--- src/rtl/nav_command_sequencer.sv ---
// Obstacle-avoidance sequencer: synchronizes and debounces three obstacle
// sensors and runs a timed manoeuvre FSM whose one-hot motor commands feed
// the motor controller stage. A retry counter forces a FAULT lockout when
// repeated manoeuvres fail to clear the path.
module nav_command_sequencer #(
  parameter int unsigned DEBOUNCE_CYCLES = 4,
  parameter int unsigned PAUSE_CYCLES    = 8,
  parameter int unsigned TURN_CYCLES     = 16,
  parameter int unsigned ROTATE_CYCLES   = 32,
  parameter int unsigned MAX_RETRIES     = 3
) (
  input  logic       clk,
  input  logic       reset_n,
  input  logic       run,
  input  logic       obs_front_raw,
  input  logic       obs_left_raw,
  input  logic       obs_right_raw,
  output logic       stop_motor,
  output logic       front_motor,
  output logic       turn_left,
  output logic       turn_right,
  output logic       rotate,
  output logic [2:0] state,
  output logic       fault
);

  localparam int unsigned NUM_SENSORS = 3;
  localparam int unsigned DB_W        = $clog2(DEBOUNCE_CYCLES + 1);
  localparam int unsigned MAX_PT      = (PAUSE_CYCLES > TURN_CYCLES) ? PAUSE_CYCLES : TURN_CYCLES;
  localparam int unsigned MAX_CYC     = (MAX_PT > ROTATE_CYCLES) ? MAX_PT : ROTATE_CYCLES;
  localparam int unsigned TIMER_W     = (MAX_CYC > 1) ? $clog2(MAX_CYC) : 1;
  localparam int unsigned RETRY_W     = $clog2(MAX_RETRIES + 1);

  localparam logic [DB_W-1:0]    DB_LAST     = DB_W'(DEBOUNCE_CYCLES - 1);
  localparam logic [TIMER_W-1:0] PAUSE_LOAD  = TIMER_W'(PAUSE_CYCLES - 1);
  localparam logic [TIMER_W-1:0] TURN_LOAD   = TIMER_W'(TURN_CYCLES - 1);
  localparam logic [TIMER_W-1:0] ROTATE_LOAD = TIMER_W'(ROTATE_CYCLES - 1);
  localparam logic [RETRY_W-1:0] RETRY_MAX   = RETRY_W'(MAX_RETRIES);

  typedef enum logic [2:0] {
    S_IDLE   = 3'd0,
    S_FWD    = 3'd1,
    S_PAUSE  = 3'd2,
    S_TURN_L = 3'd3,
    S_TURN_R = 3'd4,
    S_ROTATE = 3'd5,
    S_FAULT  = 3'd6
  } state_t;

  // Sensor bit order: [0]=front, [1]=left, [2]=right
  logic [NUM_SENSORS-1:0] raw;
  logic [NUM_SENSORS-1:0] sync1;
  logic [NUM_SENSORS-1:0] sync2;
  logic [NUM_SENSORS-1:0] filt;

  assign raw = {obs_right_raw, obs_left_raw, obs_front_raw};

  // Two-flop synchronizer for the asynchronous sensor inputs
  always_ff @(posedge clk or negedge reset_n) begin
    if (!reset_n) begin
      sync1 <= '0;
      sync2 <= '0;
    end else begin
      sync1 <= raw;
      sync2 <= sync1;
    end
  end

  for (genvar i = 0; i < NUM_SENSORS; i++) begin : g_debounce
    logic [DB_W-1:0] cnt;
    logic            filt_q;

    // Filtered bit follows the synced bit only after a full run of mismatches
    always_ff @(posedge clk or negedge reset_n) begin
      if (!reset_n) begin
        cnt    <= '0;
        filt_q <= 1'b0;
      end else if (sync2[i] == filt_q) begin
        cnt <= '0;
      end else if (cnt == DB_LAST) begin
        cnt    <= '0;
        filt_q <= sync2[i];
      end else begin
        cnt <= cnt + DB_W'(1);
      end
    end

    assign filt[i] = filt_q;
  end

  logic front_f;
  logic left_f;
  logic right_f;

  assign front_f = filt[0];
  assign left_f  = filt[1];
  assign right_f = filt[2];

  state_t             state_q;
  state_t             state_d;
  logic [TIMER_W-1:0] timer_q;
  logic [TIMER_W-1:0] timer_d;
  logic [RETRY_W-1:0] retry_q;
  logic [RETRY_W-1:0] retry_d;
  logic               timer_done;
  logic [TIMER_W-1:0] timer_dec;
  logic [RETRY_W-1:0] retry_inc;

  assign timer_done = (timer_q == '0);
  assign timer_dec  = timer_done ? timer_q : timer_q - TIMER_W'(1);
  assign retry_inc  = (retry_q == RETRY_MAX) ? retry_q : retry_q + RETRY_W'(1);

  // Next-state, timer and retry bookkeeping; run=0 overrides everything
  always_comb begin
    state_d = state_q;
    timer_d = timer_q;
    retry_d = retry_q;
    if (!run) begin
      state_d = S_IDLE;
      timer_d = '0;
      retry_d = '0;
    end else begin
      case (state_q)
        S_IDLE: begin
          state_d = S_FWD;
          timer_d = '0;
        end
        S_FWD: begin
          if (front_f) begin
            state_d = S_PAUSE;
            timer_d = PAUSE_LOAD;
          end else begin
            retry_d = '0;
          end
        end
        S_PAUSE: begin
          if (!timer_done) begin
            timer_d = timer_dec;
          end else if (retry_q == RETRY_MAX) begin
            state_d = S_FAULT;
            timer_d = '0;
          end else if (!front_f) begin
            state_d = S_FWD;
            timer_d = '0;
          end else if (!right_f) begin
            state_d = S_TURN_R;
            timer_d = TURN_LOAD;
            retry_d = retry_inc;
          end else if (!left_f) begin
            state_d = S_TURN_L;
            timer_d = TURN_LOAD;
            retry_d = retry_inc;
          end else begin
            state_d = S_ROTATE;
            timer_d = ROTATE_LOAD;
            retry_d = retry_inc;
          end
        end
        S_TURN_L, S_TURN_R, S_ROTATE: begin
          if (!timer_done) begin
            timer_d = timer_dec;
          end else if (front_f) begin
            state_d = S_PAUSE;
            timer_d = PAUSE_LOAD;
          end else begin
            state_d = S_FWD;
            timer_d = '0;
          end
        end
        S_FAULT: begin
          state_d = S_FAULT;
        end
        default: begin
          state_d = S_IDLE;
          timer_d = '0;
          retry_d = '0;
        end
      endcase
    end
  end

  // State register with Moore command outputs registered alongside it
  always_ff @(posedge clk or negedge reset_n) begin
    if (!reset_n) begin
      state_q     <= S_IDLE;
      timer_q     <= '0;
      retry_q     <= '0;
      stop_motor  <= 1'b1;
      front_motor <= 1'b0;
      turn_left   <= 1'b0;
      turn_right  <= 1'b0;
      rotate      <= 1'b0;
      fault       <= 1'b0;
    end else begin
      state_q     <= state_d;
      timer_q     <= timer_d;
      retry_q     <= retry_d;
      stop_motor  <= (state_d == S_IDLE) || (state_d == S_PAUSE) || (state_d == S_FAULT);
      front_motor <= (state_d == S_FWD);
      turn_left   <= (state_d == S_TURN_L);
      turn_right  <= (state_d == S_TURN_R);
      rotate      <= (state_d == S_ROTATE);
      fault       <= (state_d == S_FAULT);
    end
  end

  assign state = state_q;

endmodule

--- config.mk ---
export PLATFORM = asap7
export DESIGN_NAME = nav_command_sequencer
export DESIGN_NICKNAME = d
export VERILOG_FILES = /design/src/rtl/nav_command_sequencer.sv
export SDC_FILE = /design/constraint.sdc
export NUM_CORES = 1
export LEC_CHECK = 0
export BUFFER_PORTS_ARGS = -buffer_cell BUFx4_ASAP7_75t_R
export CAP_MARGIN = 5
export CORE_MARGIN = 1
export CORE_UTILIZATION = 59
export CORNER = BC
export DETAILED_ROUTE_END_ITERATION = 10
export GPL_TIMING_DRIVEN = 0
export HOLD_SLACK_MARGIN = 10.0
export PLACE_DENSITY = 0.89
export SLEW_MARGIN = 20
export SYNTH_ARGS = -nofsm -noshare
export SYNTH_HDL_FRONTEND = slang
export SYNTH_SLANG_ARGS = --single-unit
--- constraint.sdc ---
# times in ps, capacitances in fF
create_clock -name clk -period 240 [get_ports clk]
set_input_delay 12 -clock clk [delete_from_list [all_inputs] [get_ports clk]]
set_output_delay 12 -clock clk [all_outputs]
set_load 2 [all_outputs]
[Yosys cells after proc, flatten, opt, wreduce, memory -nomap -nowiden]
Cells that the tools add are included.
Cells by class
  add/sub/neg operators: 5
  eq/ne operators: 26
  mux-type cells: 32
  bitwise gates (word level): 3
  reduce and logical (&&, ||, !) cells: 12
Operators with widths (count)
  3-bit 2-to-1 mux: 15
  5-bit 2-to-1 mux: 8
  3-bit by 2-bit equality test with 1-bit output, second input constant: 7
  5-bit one-hot mux with 4 select lines: 1
  3-bit equality test, second input constant: 6
  3-bit inequality test, second input constant: 5
  3-bit one-hot mux with 5 select lines: 1
  2-bit 2-to-1 mux: 6
  3-bit by 1-bit adder with 3-bit output, second input constant: 3
  2-bit AND reduction: 4
  3-bit by 1-bit equality test with 1-bit output, second input constant: 2
  3-bit logical NOT: 2
  2-bit one-hot mux with 3 select lines: 1
  5-bit logical NOT: 1
  5-bit AND reduction: 1
  5-bit OR reduction: 1
  5-bit by 1-bit subtractor with 5-bit output, second input constant: 1
  2-bit inequality test, second input constant: 2
  1-bit equality test: 3
  1-bit inverter: 3
  3-bit OR reduction: 1
  2-bit by 1-bit adder with 2-bit output, second input constant: 1
  2-bit equality test, second input constant: 1
  1-bit logical OR: 2
Word-level totals
  flip-flop bits (word level): 34
  bits of input ports: 6
  output and inout bits: 9
  logic and storage cells: 95

[Longest topological paths before layout]
Gate-level depths: netlist (run 1).
  depth in word-level cells: 10
  mapped depth: 7

[Least setup slack after synthesis (run 1)]
OpenSTA, ideal clock, no wires.
  path kind: reg-to-reg
  start: register timer_q[0]
  end: register turn_right
  setup time: 14.8 ps
  arrival: 164.5 ps
  path slack: 60.7 ps
  cell stages (with the launch flop): 7
  path buffers: 1
  clock period less this slack: 179.3 ps
  cell sequence: DFFASRHQNx1 BUFx6f AND5x2 OR3x1 OA211x2 OA21x2 AND3x2
Between the ends
  word-level cells in the longest chain between the ends: 5
RTL lines
  start, declared: RTL line 101  | logic [TIMER_W-1:0] timer_q;
  start signal, assigned: RTL line 196  | timer_q <= timer_d;
  5-bit logical NOT (*): RTL line 109  | assign timer_done = (timer_q == '0);
  3-bit 2-to-1 mux, on equally long branches: RTL line 160, 137
  3-bit one-hot mux with 5 select lines (*): RTL line 123  | case (state_q)
  3-bit 2-to-1 mux (*): RTL line 118  | if (!run) begin
  3-bit equality test (*): RTL line 201  | turn_right <= (state_d == S_TURN_R);
  end signal, assigned: RTL line 201
  end, declared: RTL line 21  | output logic turn_right,
Mark *: on every way between the ends. The rest lies on a longest branch, timed or not.
A chain may end at the register's enable or synchronous reset.

[Worst setup path after layout (run 1)]
  start: register timer_q[3]
  end: register turn_left
Between the ends
  word-level cells in the longest chain between the ends: 5
RTL lines
  5-bit logical NOT (*): RTL line 109
  3-bit 2-to-1 mux, on equally long branches: RTL line 160, 137
  3-bit one-hot mux with 5 select lines (*): RTL line 123
  3-bit 2-to-1 mux (*): RTL line 118
  3-bit by 2-bit equality test with 1-bit output (*): RTL line 200  | turn_left <= (state_d == S_TURN_L);
  end signal, assigned: RTL line 200
  end, declared: RTL line 20  | output logic turn_left,
Marks and branches as above.

==> results_dict.tcl, run 1 <==
set metrics [dict create \
    status "finished, final reports clean" \
    cts-hold-fix-buffers 12 \
    overflow 0 \
    clock_sinks 34 \
    yosys.area.top_type "DFFASRHQNx1" \
    relSlewSlack_pct 66.9 \
    synth_warnings 1 \
    htree_levels 2 \
    wl_per_cell_um 1.49 \
    peakVddDrop_mv 6.07 \
    clockBufferDepth 2 \
    hold_depth 4 \
    multi_input_area_um2 11.5 \
    register_area_um2 12.9 \
    routed_via_density 6.06 \
    hp-class "input port to flip-flop" \
    fin_tns_setup_ps 0 \
    avgSynthCellArea_um2 0.153 \
    r2r-end "turn_left$_DFF_PN0_" \
    crit_path_start_kind "flip-flop" \
    synth.distinct_cells 37 \
    areaGrowthSynthToFinish_pct 23.2 \
    die_w_um 8.70 \
    r2r_cells 5 \
    cpLargestDelayFamily "simple AND/OR/NAND/NOR gates" \
    pre_cts_ws_ps 54.1 \
    worstReg2RegStart "timer_q[3]$_DFFE_PN0P_" \
    final.period_utilization_pct 79.9 \
    start_util_pct 61.6 \
    netlist_top_cells_count "DFFASRHQNx1, INVx1, AND2x2" \
    critPathKind "flip-flop to flip-flop" \
    grt_max_degree 35 \
    grt_pass1_wl_um 726 \
    grt_pass1_vias 1675 \
    die-area_um2 75.8 \
    fin_crit_ps 192 \
    antenna_left 0 \
    grt_usage_pct 7.46 \
    nFillCells 200 \
    yosysMostFrequentCell "DFFASRHQNx1" \
    cp_max_fo 5 \
    synth_seq_cells 34 \
    worst_slack_ps 48.2 \
    yosys-top-cells-area "DFFASRHQNx1, XOR2x2, AND2x2" \
    final_hold_viol_count 0 \
    worstHoldStart "obs_left_raw" \
    globalplace.congestion 0.511 \
    drive_gt1_share_pct 36.0 \
    rrSetupSlack_ps 48 \
    synth_compound_area_share_pct 16.3 \
    drtIter0Drc 24 \
    crit_slowest_cell "DFFASRHQNx1" \
    worstPathRequired_ps 266 \
    core_area_um2 43.0 \
    drtPass1Iterations 2 \
    syn_inst 173 \
    leakage_nw 16.8 \
    maxCapViolations 0 \
    slew_violations 0 \
    synth_comb_area_leader "simple AND/OR/NAND/NOR gates" \
    synth_top_area_share_pct 48.6 \
    synth-adder-area-share_pct 0 \
    numPortBuffers 14 \
    fmax_mhz 5210 \
    clockRootBuffer "BUFx2" \
    tightest_slew_ps 106 \
    worstHoldEndpoint "sync1[1]$_DFF_PN0_" \
    drcViolationCount 0 \
    insertion_delay_ps 38 \
    powerDensity_nw_per_um2 29400 \
    async_reset_ff_share_pct 100 \
    diodes 0 \
    timing.critical_path.buf_inv 0 \
    cts_tree "built" \
    grt_setup_unrepaired "no" \
    cts_resized 0 \
    wl_um 431 \
    fin_skew_ps 3.36 \
    numCtsBuffers 5 \
    placementRows 24 \
    vias 1758 \
    clkTransAtPathRegs_ps 24 \
    io_pins 15 \
    die-height_um 8.70 \
    synth_xor_area_share_pct 4.23 \
    ys_seq_area_share_pct 48.6 \
    synth_simple_gate_area_share_pct 22.8 \
    cp_cell_sequence "AND5x2 > OR3x1 > OA211x2 > OAI21x1 > AND3x2" \
    netlist_area_um2 26.5 \
    end_kind "flip-flop" \
    max_stage_delay_ps 57 \
    dp_hpwl_um 301 \
    synth_top_flop_cell "DFFASRHQNx1" \
    setup-violations-final 0 \
    nNetsFinal 247 \
    postCtsSetupRepairBufs 0 \
    arrival_ps 218 \
]
## metrics by stage
stage	utilization (%)	power, mW	instances	area [µm²]	hold WS (ps)
floorplan	-	0.731	206	28.0	-13.8
global placement	71.5	0.797	268	30.8	18.2
detailed placement	71.5	0.805	268	30.8	18.3
CTS	75.6	0.960	288	32.5	10.6
global route	75.9	0.990	290	32.7	11.4
finish	75.9	0.959	290	32.7	13.0
## cell families after synthesis
family / count (synthesis)
buffers and inverters: 32
flip-flops: 34
AND/OR/NAND/NOR: 62
XOR/XNOR: 7
other: 1
AO/OA/AOI/OAI: 37
## layer usage
| metal | vias to the layer above | routed length (µm) | track usage, % |
|---|---|---|---|
| M6 | 0 | 0 | 0 |
| M3 | 95 | 246 | 17.0 |
| M2 | 971 | 138 | 14.1 |
| M7 | - | 0 | 0 |
| M1 | 680 | - | - |
| M5 | 0 | 9 | 2.04 |
| M4 | 12 | 37 | 2.76 |
## worst min-delay path, delay by kind of cell
kind | cells | cell delay [ps]
buf+inv | 4 | 53
## flip-flops by register name, summed over array words and instances, names as in the netlist
name	flops
timer_q	5
stop_motor	1
front_motor	1
fault	1
sync2	3
state	3
retry_q	2
g_debounce.filt_q	2
g_debounce.cnt	9
front_f	1
turn_left	1
rotate	1
sync1	3
turn_right	1
## layout make-up
| type | count | area share [%] |
|---|---|---|
| Tap cell | 48 | 4.28 |
| Buffer | 7 | 2.81 |
| Sequential cell | 34 | 39.4 |
| Timing Repair Buffer | 28 | 7.50 |
| Clock buffer | 7 | 2.37 |
| Inverter | 25 | 3.61 |
| Tie cell | 34 | 4.55 |
| Multi-Input combinational cell | 106 | 35.2 |
| Clock inverter | 1 | 0.268 |
## where the power goes
group | switching (mW) | internal, mW | leakage, nW
Sequential | 0.0501 | 0.246 | 3.72
Combinational | 0.259 | 0.254 | 12.4
Clock | 0.0733 | 0.0774 | 0.663
## worst max path at each step
stage | end | slack (ps) | cells past startpoint | startpoint
3_3_place_gp | turn_left$_DFF_PN0_ | 55 | 5 | timer_q[3]$_DFFE_PN0P_
3_5_place_dp | turn_left$_DFF_PN0_ | 54 | 5 | timer_q[3]$_DFFE_PN0P_
2_1_floorplan | turn_right$_DFF_PN0_ | 61 | 6 | timer_q[0]$_DFFE_PN0P_
5_1_grt | turn_left$_DFF_PN0_ | 43 | 5 | timer_q[3]$_DFFE_PN0P_
6_report | turn_left$_DFF_PN0_ | 48 | 5 | timer_q[3]$_DFFE_PN0P_
4_1_cts | turn_left$_DFF_PN0_ | 50 | 5 | timer_q[3]$_DFFE_PN0P_
## placed cells by master (no fill, tap or decap), types with 2 or more instances in the layout
cell         synthesis  final
DFFASRHQNx1         34     34
TIEHIx1              1     34
INVx1               22     22
BUFx2                1     20
BUFx4                0     14
AND2x2              12     12
NOR2x1               9      9
OR3x1                9      9
AO21x1               9      9
AND3x1               8      8
XOR2x2               7      7
NAND2x1              7      7
AOI21x1              6      6
BUFx6f               5      5
OA211x2              5      5
OAI21x1              4      4
OA21x2               4      4
AOI22x1              3      3
INVx4                1      2
AND4x2               2      2
OR3x4                2      2
OAI22x1              2      2
AOI211x1             2      2
AND3x2               2      2
OR4x1                2      2
OR2x2                2      2
Note: power is estimated with default switching activity, not from simulation.
==> run 2: changes to the inputs <==
Settings changed: CORE_UTILIZATION 59 to 54, PLACE_DENSITY 0.89 to 0.86.
Clock period 240 ps to 170 ps, I/O delays scaled along.
==> results_dict.tcl, run 2 (same netlist as run 1, synthesis figures left out) <==
set metrics [dict create \
    status "complete, but fails checks" \
    violations "negative setup slack" \
    clockBufferDepth 2 \
    numPortBuffers 14 \
    clockRootBuffer "BUFx2" \
    insertion_delay_ps 38 \
    core_area_um2 47.0 \
    antenna_left 0 \
    pre_cts_ws_ps -17.2 \
    nNetsFinal 266 \
    cts_tree "built" \
    start_util_pct 56.4 \
    io_pins 15 \
    reg_top3 "g_debounce.cnt: 9 flops, timer_q: 5 flops" \
    combinationalPowerShare_pct 58.3 \
    cpLargestDelayFamily "simple AND/OR/NAND/NOR gates" \
    setup-violations-final 14 \
    hp-class "input port to async pin" \
    grt_pass1_wl_um 741 \
    powerDensity_nw_per_um2 42900 \
    final_cell_mix "DFFASRHQNx1, TIEHIx1, BUFx2" \
    drive_gt1_share_pct 43.3 \
    overflow 0 \
    clkTransAtPathRegs_ps 25 \
    drtIter0Drc 38 \
    drtPass1Iterations 4 \
    dp_hpwl_um 303 \
    htree_levels 2 \
    switchingPower_mw 0.586 \
    vias 1877 \
    die-area_um2 81.1 \
    end_kind "flip-flop" \
    hold-worst-slack_ps 9.92 \
    worstPathRequired_ps 195 \
    clock_sinks 34 \
    grt_pass1_vias 1749 \
    final_hold_viol_count 0 \
    regMostFlops "g_debounce.cnt" \
    fmax_mhz 5380 \
    worst_slack_ps -15.7 \
    leakage_nw 19.8 \
    grt_usage_pct 7.26 \
    relSlewSlack_pct 63.6 \
    wl_per_cell_um 1.50 \
    arrival_ps 211 \
    cp_cell_sequence "AND5x2 > OR3x1 > OA211x2 > OAI21x1 > AND3x2" \
    diodes 0 \
    grt_setup_unrepaired "yes" \
    grt_max_degree 35 \
    routed_via_density 6.04 \
    timing.critical_path.buf_inv 0 \
    numCtsBuffers 5 \
    largest_reg_flops 9 \
    tightest_slew_ps 116 \
    areaGrowthSynthToFinish_pct 32.0 \
    crit_slowest_cell "DFFASRHQNx1" \
    fin_skew_ps 3.13 \
    die_w_um 9.01 \
    critPathKind "flip-flop to flip-flop" \
    fin_crit_ps 186 \
    p_int_mw 0.916 \
    wl_um 465 \
    swShare_pct 39.0 \
    globalplace.congestion 0.514 \
    cp_max_fo 5 \
    final.period_utilization_pct 109 \
    max_stage_delay_ps 55 \
    finalNonFillerCells 311 \
    slew_violations 0 \
    placementRows 25 \
    maxCapViolations 0 \
    pwr-share-seq_pct 27.4 \
    crit_path_start_kind "flip-flop" \
    drcViolationCount 0 \
    dp_cells 270 \
    pwr-share-clk_pct 14.3 \
    peakVddDrop_mv 9.37 \
    die-height_um 9.01 \
]
==> run 2: area by class of cell <==
class,count,area [µm²]
tap,50,1.46
clock buffer,7,0.773
timing repair buffer,47,4.32
inverter,25,1.24
tie,34,1.49
multi-input combinational,106,11.8
fill,217,12.0
buffer,7,0.948
sequential,34,12.9
clock inverter,1,0.0875
==> run 2: through the flow <==
stage               power [mW]  util, %  setup TNS [ps]  cell area (µm²)
floorplan                 1.04        -           -24.8             28.0
global placement          1.14     65.7           -76.1             30.9
detailed placement        1.15     65.7           -93.7             30.9
CTS                       1.45     72.5            -133             34.1
global route              1.55     74.4            -170             35.0
finish                    1.50     74.4            -128             35.0
==> run 2: worst paths after layout <==
check,slack (ps),to,startpoint,cells after the start
worst min-delay path,10,timer_q[1]$_DFFE_PN0P_,reset_n,3
worst max-delay path,-16,turn_left$_DFF_PN0_,timer_q[3]$_DFFE_PN0P_,5
worst min register to register,30,sync2[0]$_DFF_PN0_,sync1[0]$_DFF_PN0_,1
min in group clk,15,stop_motor$_DFF_PN1_,run,4
max in group asynchronous,109,stop_motor$_DFF_PN1_,reset_n,3
worst max register to register,-16,turn_left$_DFF_PN0_,timer_q[3]$_DFFE_PN0P_,5
==> run 2: what timing repair did <==
item                                    CTS  global route
endpoints found under the setup margin   14            15
hold endpoints to repair                 40             0
gates resized for setup                   5            10
setup buffers                            10             7
pin swaps                                11            10
hold buffers                             16             0
==> run 2: worst reg2reg max path: stages (launching register included) <==
cell	delay, ps
DFFASRHQNx1	55
AND5x2	34
OR3x1	21
OA211x2	29
OAI21x1	11
AND3x2	23
==> run 2: layer usage <==
layer | vias to the layer above | global-route usage [%] | wire length (µm)
M7 | - | 0 | 0
M6 | 0 | 0 | 0
M5 | 0 | 1.42 | 9
M4 | 12 | 2.66 | 44
M3 | 88 | 16.1 | 253
M2 | 1059 | 15.0 | 157
M1 | 718 | - | -
==> run 2: power groups by stage <==
stage | combinational [mW] | sequential [mW] | clock, mW
6_report | 0.876 | 0.411 | 0.215
2_1_floorplan | 0.621 | 0.417 | 0
5_1_grt | 0.904 | 0.416 | 0.226
4_1_cts | 0.821 | 0.412 | 0.218
3_5_place_dp | 0.719 | 0.426 | 0
3_3_place_gp | 0.712 | 0.423 | 0
